File: src/rtl/hamming_secded_decoder.sv
// hamming_secded_decoder: extended-Hamming SECDED decoder with a valid/ready stream and a one-entry output register
//
// Ports
//    clk            clock
//    rst_n          asynchronous active-low reset
//    ena            block enable; low freezes accepts and counters (a held result may still be popped)
//    correct_en     1 = correct single errors, 0 = detect only
//    cnt_clr        synchronous clear of both error counters (wins over a same-cycle count)
//    in_valid       codeword valid
//    in_ready       decoder can accept a codeword
//    in_code        received codeword; bit i-1 is Hamming position i, MSB is overall even parity
//    out_valid      output register holds a result
//    out_ready      consumer accepts the result
//    out_data       decoded data (raw when uncorrectable or when correction is disabled)
//    out_err_corr   single error detected (corrected when correct_en)
//    out_err_uncorr uncorrectable error detected
//    out_syndrome   registered Hamming syndrome
//    cnt_corr       saturating count of single-error results
//    cnt_uncorr     saturating count of uncorrectable results
module hamming_secded_decoder #(
   parameter int DATA_W = 4,
   parameter int PAR_W  = 3,
   parameter int CNT_W  = 8
) (
   input  logic                          clk,
   input  logic                          rst_n,
   input  logic                          ena,
   input  logic                          correct_en,
   input  logic                          cnt_clr,
   input  logic                          in_valid,
   output logic                          in_ready,
   input  logic [DATA_W+PAR_W:0]         in_code,
   output logic                          out_valid,
   input  logic                          out_ready,
   output logic [DATA_W-1:0]             out_data,
   output logic                          out_err_corr,
   output logic                          out_err_uncorr,
   output logic [PAR_W-1:0]              out_syndrome,
   output logic [CNT_W-1:0]              cnt_corr,
   output logic [CNT_W-1:0]              cnt_uncorr
);
   localparam int N = DATA_W + PAR_W + 1;

   if (2**PAR_W < N) begin : g_bad_params
      $error("hamming_secded_decoder: PAR_W too small for DATA_W");
   end

   // Hamming position holding data bit j: the j-th position in 1..N-1 that is not a power of two.
   function automatic int data_pos(int j);
      int cnt;
      int pos;
      cnt = 0;
      pos = 0;
      for (int i = 1; i < N; i++) begin
         if ((i & (i - 1)) != 0) begin
            if (cnt == j) pos = i;
            cnt++;
         end
      end
      return pos;
   endfunction

   logic [PAR_W-1:0]  syn_c;
   logic              par_c;
   logic              in_range_c;
   logic              corr_c;
   logic              uncorr_c;
   logic [N-1:0]      flip_c;
   logic [N-1:0]      fixed_c;
   logic [DATA_W-1:0] data_c;
   logic              accept;
   logic              pop;

   logic              valid_q, valid_d;
   logic [DATA_W-1:0] data_q, data_d;
   logic              corr_q, corr_d;
   logic              uncorr_q, uncorr_d;
   logic [PAR_W-1:0]  syn_q, syn_d;
   logic [CNT_W-1:0]  cnt_corr_q, cnt_corr_d;
   logic [CNT_W-1:0]  cnt_uncorr_q, cnt_uncorr_d;

   // Every set bit at position i contributes i itself, so the XOR of positions is the syndrome.
   always_comb begin
      syn_c = '0;
      for (int i = 1; i < N; i++) syn_c = syn_c ^ (in_code[i-1] ? PAR_W'(i) : '0);
   end

   assign par_c      = ^in_code;
   assign in_range_c = int'(syn_c) <= N - 1;
   // Odd parity with s=0 points at the overall parity bit, which still counts as corrected.
   assign corr_c     = par_c & in_range_c;
   assign uncorr_c   = par_c ? !in_range_c : (syn_c != '0);

   for (genvar i = 1; i < N; i++) begin : g_flip
      assign flip_c[i-1] = correct_en & corr_c & (syn_c == PAR_W'(i));
   end
   assign flip_c[N-1] = 1'b0;
   assign fixed_c     = in_code ^ flip_c;

   for (genvar j = 0; j < DATA_W; j++) begin : g_data
      localparam int P = data_pos(j);
      assign data_c[j] = fixed_c[P-1];
   end

   assign in_ready = ena & (!valid_q | out_ready);
   assign accept   = in_valid & in_ready;
   assign pop      = valid_q & out_ready;

   always_comb begin
      valid_d      = accept | (valid_q & !pop);
      data_d       = accept ? data_c : data_q;
      corr_d       = accept ? corr_c : corr_q;
      uncorr_d     = accept ? uncorr_c : uncorr_q;
      syn_d        = accept ? syn_c : syn_q;
      cnt_corr_d   = (ena & cnt_clr) ? '0 :
                     (accept & corr_c & ~&cnt_corr_q) ? cnt_corr_q + CNT_W'(1) : cnt_corr_q;
      cnt_uncorr_d = (ena & cnt_clr) ? '0 :
                     (accept & uncorr_c & ~&cnt_uncorr_q) ? cnt_uncorr_q + CNT_W'(1) : cnt_uncorr_q;
   end

   always_ff @(posedge clk or negedge rst_n) begin
      if (!rst_n) begin
         valid_q      <= 1'b0;
         data_q       <= '0;
         corr_q       <= 1'b0;
         uncorr_q     <= 1'b0;
         syn_q        <= '0;
         cnt_corr_q   <= '0;
         cnt_uncorr_q <= '0;
      end else begin
         valid_q      <= valid_d;
         data_q       <= data_d;
         corr_q       <= corr_d;
         uncorr_q     <= uncorr_d;
         syn_q        <= syn_d;
         cnt_corr_q   <= cnt_corr_d;
         cnt_uncorr_q <= cnt_uncorr_d;
      end
   end

   assign out_valid      = valid_q;
   assign out_data       = data_q;
   assign out_err_corr   = corr_q;
   assign out_err_uncorr = uncorr_q;
   assign out_syndrome   = syn_q;
   assign cnt_corr       = cnt_corr_q;
   assign cnt_uncorr     = cnt_uncorr_q;
endmodule

File: config.mk
export PLATFORM = ihp-sg13g2
export DESIGN_NAME = hamming_secded_decoder
export DESIGN_NICKNAME = d
export VERILOG_FILES = /design/src/rtl/hamming_secded_decoder.sv
export SDC_FILE = /design/constraint.sdc
export NUM_CORES = 1
export LEC_CHECK = 0
export BUFFER_PORTS_ARGS = -buffer_cell sg13g2_buf_4
export CAP_MARGIN = 10
export CORE_ASPECT_RATIO = 0.75
export CORE_MARGIN = 20
export CORE_UTILIZATION = 25
export DETAILED_ROUTE_END_ITERATION = 10
export REMOVE_ABC_BUFFERS = 1
export SYNTH_ARGS = -nofsm -noshare
export SYNTH_HDL_FRONTEND = slang
export SYNTH_SLANG_ARGS = --single-unit
File: constraint.sdc
create_clock -name clk -period 2.3 [get_ports clk]
set_clock_uncertainty 0.05 [all_clocks]
set_input_delay 0.345 -clock clk [delete_from_list [all_inputs] [get_ports clk]]
set_output_delay 0.345 -clock clk [all_outputs]
set_load 0.05 [all_outputs]
Yosys cells after proc, flatten, opt, wreduce, memory -nomap -nowiden
Cells that the tools add are included.
{"block": "word_totals", "mem_count": 0, "rom_bits": 0, "latchBits": 0, "ramBits": 0, "register_bits": 26, "input_bits": 15}
{"block": "classes", "bitwise": 26, "n_eq_ne": 7, "add_sub_neg": 2, "div": 0, "magnitude_cmp": 0, "n_mul": 0, "n_reduce_logical": 10, "muxes": 12, "shift": 0}
{"operator": "$mux W8", "count": 4}
{"operator": "$and A1 B1 Y1", "count": 17}
{"operator": "$add A8 B1 Y8 const B", "count": 2}
{"operator": "$reduce_and A8 Y1", "count": 2}
{"operator": "$eq A3 B3 Y1 const B", "count": 4}
{"operator": "$mux W3", "count": 4}
{"operator": "$xor A3 B3 Y3", "count": 3}
{"operator": "$reduce_xor A8 Y1", "count": 1}
{"operator": "$xor A7 B7 Y7", "count": 1}
{"operator": "$eq A3 B2 Y1 const B", "count": 2}
{"operator": "$logic_not A1 Y1", "count": 4}
{"operator": "$mux W2", "count": 2}
{"operator": "$reduce_bool A2 Y1", "count": 2}
{"operator": "$eq A3 B1 Y1 const B", "count": 1}
{"operator": "$reduce_bool A3 Y1", "count": 1}
{"operator": "$xor A2 B3 Y3", "count": 1}
{"operator": "$mux W1", "count": 2}
{"operator": "$or A1 B1 Y1", "count": 2}
{"operator": "$xor A1 B2 Y2", "count": 1}
{"operator": "$xor A2 B2 Y2", "count": 1}

Depth between registers and ports, before layout
Gate-level depths: netlist of run 1.
{"block": "depth", "depth_word": 13, "ltp_mapped": 7}

Least setup slack after synthesis of run 1
Ideal clock, no wire load.
{"block": "synth_timing", "kind": "input to register", "startpoint": "in in_code[1]", "endpoint": "reg cnt_corr_q[4] (netlist: cnt_corr[4])", "stages": 5, "arrival_ns": 1.341, "setup_time_ns": 0.122, "path_buffers": 0, "slack_ns": 0.787, "t_required_ns": 2.128, "path_cell_list": "xor2_1 > xor2_1 > xnor2_1 > nor3_1 > mux2_1"}
{"block": "synth_via", "elab_chain_cells": 4}
{"element": "from (decl)", "line": "32", "source": "input logic [DATA_W+PAR_W:0] in_code,"}
{"element": "$reduce_xor A8 Y1", "line": "88", "source": "assign par_c = ^in_code;"}
{"element": "$and A1 B1 Y1 (2 in a row)", "line": "116", "source": "(accept & corr_c & ~&cnt_corr_q) ? cnt_corr_q + CNT_W'(1) : cnt_corr_q;"}
{"element": "$reduce_bool A2 Y1 (no source line)"}
{"element": "to (signal assigned)", "line": "136", "source": "cnt_corr_q <= cnt_corr_d;"}
{"element": "to (decl)", "line": "79", "source": "logic [CNT_W-1:0] cnt_corr_q, cnt_corr_d;"}
Every way passes these cells.
A chain may end at the register's enable or synchronous reset.

Final worst setup path of run 1
{"block": "layout_timing", "startpoint": "in in_code[2]", "endpoint": "reg cnt_corr_q[4] (netlist: cnt_corr[4])"}
The elaborated chain is that of the path after synthesis.

==> flow_metrics.tcl, run 1 <==
set metrics [dict create \
    setup_violations 0 \
    endpoint "cnt_corr[4]" \
    irDropWorstVdd_v 0.00627 \
    dieHeight_um 133 \
    routed_wirelength_mm 6.37 \
    startpoint_type "primary input" \
    dp_slack_ns 0.445 \
    antenna_found_initial 0 \
    grt_pass1_vias 1521 \
    final_antenna_net_count 0 \
    fp.dieW_um 164 \
    dp_hpwl_mm 5.29 \
    fin_ws_ns 0.647 \
    pwr-share-clk 0.152 \
    wl_per_cell_um 27.4 \
    maxCapViolCount 0 \
    clk_latency_ns 0.20 \
    reg2reg_depth 6 \
    drt-metal2-wl_mm 3.08 \
    hold_buffers 0 \
    clockBufferDepth 2 \
    rr_startpoint "out_valid" \
    p_per_area_mw_per_mm2 336 \
    grtUsagemetal2 0.0896 \
    finalCriticalPeriod_ns 1.65 \
    seqPwrFrac 0.582 \
    cp.required_ns 2.33 \
    timing.fmax_mhz 605 \
    rsz0062_at_grt "no" \
    synth_simple_gate_area_frac 0.297 \
    num_rows 23 \
    fin_crit_sh 0.719 \
    tapCellCount 0 \
    seqCellArea_mm2 0.00127 \
    critPathKind "in -> reg" \
    cts_buffers 5 \
    drv_fanout 0 \
    synth_flop_cell "dfrbpq_1" \
    gr-total-overflow 0 \
    synth_compound_area_frac 0.0949 \
    max_slew_margin 0.844 \
    htreeDepth 2 \
    use_metal4 0 \
    vias_per_cell 6.10 \
    syn_area_mm2 0.00290 \
    fin_area_mm2 0.00359 \
    dr.pass1.iters 4 \
    die_area_mm2 0.0219 \
    synth_comb_area_leader "simple AND/OR/NAND/NOR gates" \
    synthCells 180 \
    syn_area_per_cell_um2 16.1 \
    clk_pin_slew_ns 0.05 \
    coreArea_mm2 0.0108 \
    yosys_warnings 1 \
    drtIter0Drc 72 \
    hp-class "reg -> reg" \
    max_slew.worst_pin.slew_ns 0.391 \
    fillCellCount 723 \
    p_int_uw 876 \
    finalPower_uw 1210 \
    grt_pass1_wl_mm 9.92 \
    hold_slack_ns 0.246 \
    p_leak_uw 0.465 \
    p_switching_uw 329 \
    post_cts.repair.setup_buffers 0 \
    timing.rr.end "cnt_uncorr[3]" \
    multi_input_area_mm2 0.00152 \
    syn_to_final_growth_pct 23.5 \
    root_buffer "buf_4" \
    numClockSinks 26 \
    synthTopCellsByArea "dfrbpq_1 44%, and2_1 5.9%, mux2_1 5.6%, xnor2_1 5.5%, nand4_1 4.1%" \
    use_metal3 0.0721 \
    p_comb_frac 0.267 \
    ys_types 30 \
    via_count 1421 \
    ctsResizeCount 0 \
    final-hold-violation-count 0 \
    metal4_length_um 64 \
    r2r_slack_ns 1.09 \
    yosysTopAreaCellShare 0.438 \
    nets 248 \
    startpoint "in_code[2]" \
    status "complete, no violations" \
    busiest_layer "Metal2" \
    gp_congestion 0.483 \
    crit_arrival_ns 1.69 \
    drive_gt1_frac 0.227 \
    path_max_fanout 8 \
    cp-end-kind "register" \
    pin_count 42 \
    dr_wl_metal3_mm 3.23 \
    grt_max_degree 9 \
    fin_tns_setup_ns 0 \
    port-buffer-count 41 \
    synth.yosys.seq_area_share 0.438 \
    grtUsageTotal 0.0400 \
    placed_area_mm2 0.00350 \
    ys_ff_latch 26 \
    yosysTopAreaCell "dfrbpq_1" \
    start_util 0.270 \
    synth_xor_area_frac 0.0750 \
    cts_tree "built" \
    swShare 0.273 \
    num_antenna_cells 0 \
    finalMaxSlewViolations 0 \
    synth.area.mux_share 0.0562 \
    drc_errors 0 \
]
==> Yosys cell counts, types with 3 or more instances <==
| cell | instances |
|---|---|
| dfrbpq_1 | 26 |
| and2_1 | 19 |
| nand2_1 | 14 |
| nor2_1 | 14 |
| nand3_1 | 13 |
| o21ai_1 | 12 |
| nand4_1 | 11 |
| xnor2_1 | 11 |
| a21oi_1 | 9 |
| mux2_1 | 9 |
| buf_1 | 6 |
| inv_1 | 4 |
| xor2_1 | 4 |
| a21oi_2 | 3 |
| or3_1 | 3 |
| or4_1 | 3 |
==> placed cells by master (no fill, tap or decap), types with 2 or more instances in the layout <==
cell type	instances
or4_1	3
nand4_1	11
a21oi_1	9
nand3_1	13
buf_4	46
or3_1	3
nor2_1	14
a21oi_2	3
and2_1	19
inv_1	6
dfrbpq_1	26
o21ai_1	12
nor3_1	2
and4_1	2
buf_1	13
xor2_1	4
mux2_1	9
a221oi_1	2
xnor2_1	11
or3_2	2
nand2_1	14
==> metrics by stage <==
step | utilization | cells
4_1_cts | 0.333 | 233
2_1_floorplan | - | 172
5_1_grt | 0.333 | 233
6_report | 0.333 | 233
3_3_place_gp | 0.325 | 226
3_5_place_dp | 0.325 | 226
==> power by group through the flow <==
stage | clock [uW] | sequential (uW) | combinational [uW]
3_3_place_gp | 0 | 709 | 321
5_1_grt | 208 | 706 | 347
3_5_place_dp | 0 | 710 | 325
6_report | 183 | 701 | 321
4_1_cts | 191 | 702 | 327
2_1_floorplan | 0 | 789 | 109
==> worst max-delay path: stages <==
cell	delay [ns]
buf_4	0.08
xor2_1	0.15
xor2_1	0.29
xnor2_1	0.27
buf_1	0.18
nor3_1	0.18
mux2_1	0.19
==> per-layer routing <==
metal   vias up  share of wire
Metal1      762              -
Metal2      638           0.48
Metal3       21           0.51
Metal4        0          0.010
Metal5        -              0
==> how the worst min path moves through the flow <==
stage,slack (ns),endpoint,depth (start not counted),start
2_1_floorplan,0.36,out_err_corr,2,out_err_corr
3_3_place_gp,0.23,out_err_corr,2,out_err_corr
3_5_place_dp,0.24,out_err_corr,2,out_err_corr
4_1_cts,0.25,out_err_corr,2,out_err_corr
5_1_grt,0.27,cnt_uncorr[4],2,cnt_clr
6_report,0.25,out_err_corr,2,out_err_corr
==> kinds of logic after synthesis <==
family,count (synthesis)
AND/OR/NAND/NOR,91
AO/OA/AOI/OAI,27
flip-flops,26
XOR/XNOR,15
buffers and inverters,12
multiplexers,9
==> sequential cells by signal, indices dropped and copies added, names as in the netlist <==
| name | count |
|---|---|
| out_valid | 1 |
| cnt_corr | 8 |
| out_err_uncorr | 1 |
| out_err_corr | 1 |
| out_syndrome | 3 |
| out_data | 4 |
| cnt_uncorr | 8 |
==> cell type report <==
type                    count  area share
multi-input cells         142       0.423
flip-flops and latches     26       0.355
repair buffers             54       0.192
clock buffers               5      0.0202
inverters                   4     0.00607
clock inverters             2     0.00303
No activity file was read; power rests on OpenSTA's default activity.
==> inputs of run 2 (changes only) <==
ABC_AREA = 1   (was default)
clock period = 1.56 ns   (was 2.3 ns; I/O delays follow)
==> run 2 against run 1 <==
Synthesized area is 5.6% lower. Critical endpoint is now cnt_corr[6]. Largest cell class unchanged. Flip-flop and latch count stayed put. Sequential power is 55% higher.
==> flow_metrics.tcl, run 2 <==
set metrics [dict create \
    status "complete, no violations" \
    drtIter0Drc 43 \
    cp_common_cell "nand2_1" \
    use_metal4 0.000643 \
    yosysTopAreaCellShare 0.465 \
    hp-class "in -> async" \
    pin_count 42 \
    clk_pin_slew_ns 0.05 \
    ys_types 23 \
    grt_pass1_vias 1426 \
    rsz0062_at_grt "no" \
    synth_flop_cell "dfrbpq_1" \
    num_rows 23 \
    cp-end-kind "register" \
    syn_area_mm2 0.00274 \
    cts_tree "built" \
    max_slew.worst_pin.slew_ns 0.280 \
    dp_cells 238 \
    yosysTopAreaCell "dfrbpq_1" \
    synthTopCellsByArea "dfrbpq_1 46%, nand2_1 9.8%, xnor2_1 8.5%, nor2_1 6.6%, nand3_1 4.6%" \
    finalNonFillerCells 245 \
    root_buffer "buf_4" \
    p_per_area_mw_per_mm2 556 \
    routed_wirelength_mm 5.65 \
    fillCellCount 708 \
    syn_to_final_growth_pct 25.7 \
    finalMaxSlewViolations 0 \
    dr.pass1.iters 4 \
    path_max_fanout 7 \
    placed_area_mm2 0.00336 \
    slowest_stage "dfrbpq_1" \
    critPathKind "reg -> reg" \
    fin_tns_setup_ns 0 \
    synth.area.mux_share 0 \
    cp.required_ns 1.57 \
    synth_comb_area_leader "simple AND/OR/NAND/NOR gates" \
    gp_congestion 0.498 \
    final-hold-violation-count 0 \
    hold_buffers 0 \
    startpoint_type "register" \
    dieHeight_um 131 \
    path_cells "nand3_1 -> nor2_2 -> nand2_1 -> nor2_1 -> nand2_1 -> inv_1 -> nand2_1 -> nand3_1 -> nor2_1 -> nor3_1" \
    worstPathBufferInverterCount 1 \
    drive_gt1_frac 0.216 \
    wl_per_cell_um 23.1 \
    yosys_warnings 1 \
    layout_commonest_cell "buf_4" \
    die_area_mm2 0.0210 \
    cts_buffers 5 \
    nets 260 \
    reg2reg_depth 10 \
    crit_family "simple AND/OR/NAND/NOR gates" \
    numClockSinks 26 \
    mostFrequentLayoutCells "46 x buf_4, 37 x nand2_1, 26 x dfrbpq_1, 25 x nor2_1, 17 x inv_1" \
    critPathMaxStageDelay_ns 0.24 \
    dp_hpwl_mm 4.68 \
    grtUsagemetal2 0.0870 \
    coreArea_mm2 0.0105 \
    gr-total-overflow 0 \
    drc_errors 0 \
    fin_crit_sh 0.891 \
    synth_simple_gate_area_frac 0.317 \
    drv_fanout 0 \
    timing.fmax_mhz 719 \
    start_util 0.262 \
    p_leak_uw 0.455 \
    grtUsageTotal 0.0376 \
    fp.dieW_um 161 \
    final_antenna_net_count 0 \
    use_metal3 0.0652 \
    irDropWorstVdd_v 0.00598 \
    via_count 1351 \
    synthCells 190 \
    crit_arrival_ns 1.40 \
    synth_common_cells "37 x nand2_1, 26 x dfrbpq_1, 25 x nor2_1" \
    antenna_found_initial 0 \
    clockBufferDepth 2 \
    fin_area_mm2 0.00345 \
    setup_violations 0 \
    syn_area_per_cell_um2 14.4 \
    utilization 0.329 \
    synth_compound_area_frac 0.0563 \
    crit_cells 10 \
    grt_pass1_wl_mm 8.99 \
    busiest_layer "Metal2" \
    tapCellCount 0 \
    post_cts.repair.setup_buffers 0 \
    synth_xor_area_frac 0.106 \
    htreeDepth 2 \
    yosysMostFrequentCell "nand2_1" \
    max_slew_margin 0.888 \
    ctsResizeCount 0 \
    grt_max_degree 9 \
    maxCapViolCount 0 \
    num_antenna_cells 0 \
    port-buffer-count 41 \
    finalCriticalPeriod_ns 1.39 \
    ys_ff_latch 26 \
    clk_latency_ns 0.19 \
    synth.yosys.seq_area_share 0.465 \
    vias_per_cell 5.51 \
    hold_slack_ns 0.197 \
]
==> run 2: changes by cell type in the layout (fill, tap and decap cells not counted), sizes merged, moves of 9 or more <==
| cell | previous run | this run |
|---|---|---|
| nor3 | 2 | 12 |
| mux2 | 9 | 0 |
| nand2 | 14 | 38 |
| nor2 | 14 | 26 |
| and2 | 19 | 1 |
| nor2b | 1 | 11 |
| inv | 6 | 19 |
==> run 2: worst paths after layout <==
check / endpoint / startpoint / slack, ns
worst max-delay path: cnt_corr[6] / cnt_corr[0] / 0.17
worst min-delay path: cnt_uncorr[4] / rst_n / 0.20
worst max register to register: cnt_corr[6] / cnt_corr[0] / 0.17
worst min register to register: out_data[2] / out_data[2] / 0.25
max in group asynchronous: cnt_uncorr[6] / rst_n / 0.97
min in group clk: out_valid / out_ready / 0.20
==> run 2: layout make-up <==
cell class	count	area, um^2	share of cell area
Clock buffer	5	72.6	0.0211
Inverter	17	99.8	0.0290
Clock inverter	2	10.9	0.00316
Multi-Input combinational cell	143	1310	0.381
Sequential cell	26	1270	0.370
Timing Repair Buffer	52	675	0.196
==> run 2: kinds of logic after synthesis <==
group,count (synthesis)
compound gates,17
xor+xnor,20
buf+inv,21
flops,26
simple gates,106
==> run 2: where the power goes <==
group / switching (uW) / internal [uW]
Sequential: 56.3 / 1030
Clock: 137 / 122
Combinational: 348 / 219
==> run 2: layer usage <==
metal,vias up,routed length (um)
Metal1,738,-
Metal2,590,2740
Metal3,23,2810
Metal4,0,98
Metal5,-,0
==> run 2: per-stage QoR <==
step	total power [uW]	setup WS (ns)
6_report	1920	0.170
5_1_grt	2010	0.0232
4_1_cts	1940	0.126
3_5_place_dp	1680	0.0401
3_3_place_gp	1680	0.0748
2_1_floorplan	1440	-0.207
==> run 2: worst reg2reg max path, stage delays in order (launching register included) <==
cell      delay, ns
dfrbpq_1       0.24
nand3_1        0.17
nor2_2         0.11
nand2_1        0.11
nor2_1         0.09
nand2_1        0.08
inv_1          0.04
nand2_1        0.06
nand3_1        0.14
nor2_1         0.08
nor3_1         0.10
==> inputs of run 3 (changes only) <==
SETUP_SLACK_MARGIN = 0.3   (was default)
==> run 3 against run 2 <==
Critical path type unchanged. Sequential power about the same. Final cell count up 16%. Final area up 15%. Combinational power up 17%. Non-clock buffer count up 39. Clock power up 2%. Highest routed layer unchanged. Wire length up 15%. Critical path depth up 3. Global-route usage up 0.14 points.
==> flow_metrics.tcl, run 3 (same netlist as run 2, synthesis figures left out) <==
set metrics [dict create \
    num_antenna_cells 0 \
    finalPower_uw 2020 \
    p_per_area_mw_per_mm2 510 \
    clk_pin_slew_ns 0.05 \
    layout_commonest_cell "buf_1" \
    final_antenna_net_count 0 \
    rsz0062_at_grt "yes" \
    hold_slack_ns 0.197 \
    clockBufferDepth 2 \
    timing.fmax_mhz 774 \
    gp_congestion 0.498 \
    path_max_fanout 2 \
    die_area_mm2 0.0210 \
    finalCriticalPeriod_ns 1.29 \
    drv_fanout 0 \
    startpoint_type "register" \
    p_leak_uw 0.433 \
    finalNonFillerCells 284 \
    fp.dieW_um 161 \
    dr.pass1.iters 4 \
    grtUsageTotal 0.0390 \
    htreeDepth 2 \
    coreArea_mm2 0.0105 \
    hold_buffers 0 \
    maxCapViolCount 0 \
    cts_buffers 5 \
    fin_crit_sh 0.828 \
    drc_errors 0 \
    dp_hpwl_mm 4.68 \
    root_buffer "buf_4" \
    nets 299 \
    drive_gt1_frac 0.356 \
    routed_wirelength_mm 6.50 \
    wl_per_cell_um 22.9 \
    fin_area_mm2 0.00396 \
    dp_slack_ns 0.0401 \
    finalMaxSlewViolations 0 \
    max_slew.worst_pin.slew_ns 0.229 \
    mostFrequentLayoutCells "44 x buf_1, 42 x buf_4, 24 x nand2_2, 20 x dfrbpq_1, 19 x nor2_1" \
    fillCellCount 675 \
    grt_pass1_wl_mm 9.36 \
    vias_per_cell 5.43 \
    dp_cells 238 \
    pin_count 42 \
    cp.required_ns 1.59 \
    via_count 1543 \
    critPathKind "reg -> reg" \
    fin_ws_ns 0.268 \
    final-hold-violation-count 0 \
    syn_to_final_growth_pct 44.5 \
    gr-total-overflow 0 \
    numClockSinks 26 \
    port-buffer-count 41 \
    drtIter0Drc 67 \
    clk_latency_ns 0.20 \
    multi_input_area_mm2 0.00145 \
    placed_area_mm2 0.00336 \
    grt_pass1_vias 1497 \
    cts_tree "built" \
    status "complete, no violations" \
    setup_violations 0 \
    antenna_found_initial 0 \
    crit_arrival_ns 1.33 \
    hp-class "in -> async" \
    grt_max_degree 9 \
    irDropWorstVdd_v 0.00800 \
    max_slew_margin 0.909 \
    tapCellCount 0 \
    start_util 0.262 \
    dieHeight_um 131 \
    cp-end-kind "register" \
    num_rows 23 \
    seqCellArea_mm2 0.00128 \
]
==> run 3: cell types whose count changed in the layout (fill, tap and decap cells not counted), moves of 5 or more <==
cell	delta
buf_1	+33
nand2_1	-23
nand2_2	+23
dfrbpq_1	-6
dfrbpq_2	+6
nor2_1	-6
nor2_2	+6
buf_2	+5
==> run 3: final cells by class <==
cell class | instances | area share
clock buffer | 5 | 0.0183
clock inverter | 2 | 0.00275
inverter | 17 | 0.0256
multi-input combinational | 143 | 0.366
sequential | 26 | 0.324
timing repair buffer | 91 | 0.263
==> run 3: through the flow <==
step | TNS, ns | util
detailed placement | 0 | 0.321
floorplan | -2.76 | -
CTS | 0 | 0.343
global placement | 0 | 0.321
finish | 0 | 0.378
global route | 0 | 0.378
==> run 3: per-layer routing <==
metal / track usage / up-vias / wire length, um / part of all wire
Metal1: - / 820 / - / -
Metal2: 0.0904 / 697 / 3350 / 0.52
Metal3: 0.0675 / 26 / 2990 / 0.46
Metal4: 0.000643 / 0 / 157 / 0.024
Metal5: 0 / - / 0 / 0
==> run 3: path summary, 6_finish.rpt <==
check                       startpoint             to  slack [ns]  cells after the start
hold / removal                   rst_n  cnt_uncorr[4]        0.20                      1
setup / recovery           cnt_corr[0]    cnt_corr[3]        0.27                     13
hold reg to reg            out_data[2]    out_data[2]        0.25                      2
max in group asynchronous        rst_n  cnt_uncorr[6]        0.96                      2
min in group clk             out_ready      out_valid        0.20                      3
setup reg to reg           cnt_corr[0]    cnt_corr[3]        0.27                     13
==> run 3: timing repair <==
action                                  CTS  global route
gates resized for setup                  12            41
pin swaps                                 3            14
setup buffers                            16            23
endpoints found under the setup margin   15            21
==> run 3: power breakdown <==
group	total [uW]	switching, uW	internal, uW
Clock	264	141	122
Sequential	1090	54.2	1040
Combinational	664	392	272
Total	2020	587	1430
==> run 3: worst max-delay path, cell delays in order, from the launching register on <==
cell and delay [ns]:
dfrbpq_2 0.20, nand3_1 0.10, buf_1 0.09, buf_1 0.06, buf_1 0.06, buf_1 0.07
buf_1 0.06, buf_1 0.06, buf_1 0.06, buf_1 0.06, buf_1 0.07, buf_2 0.08
o21ai_1 0.08, and2_1 0.09
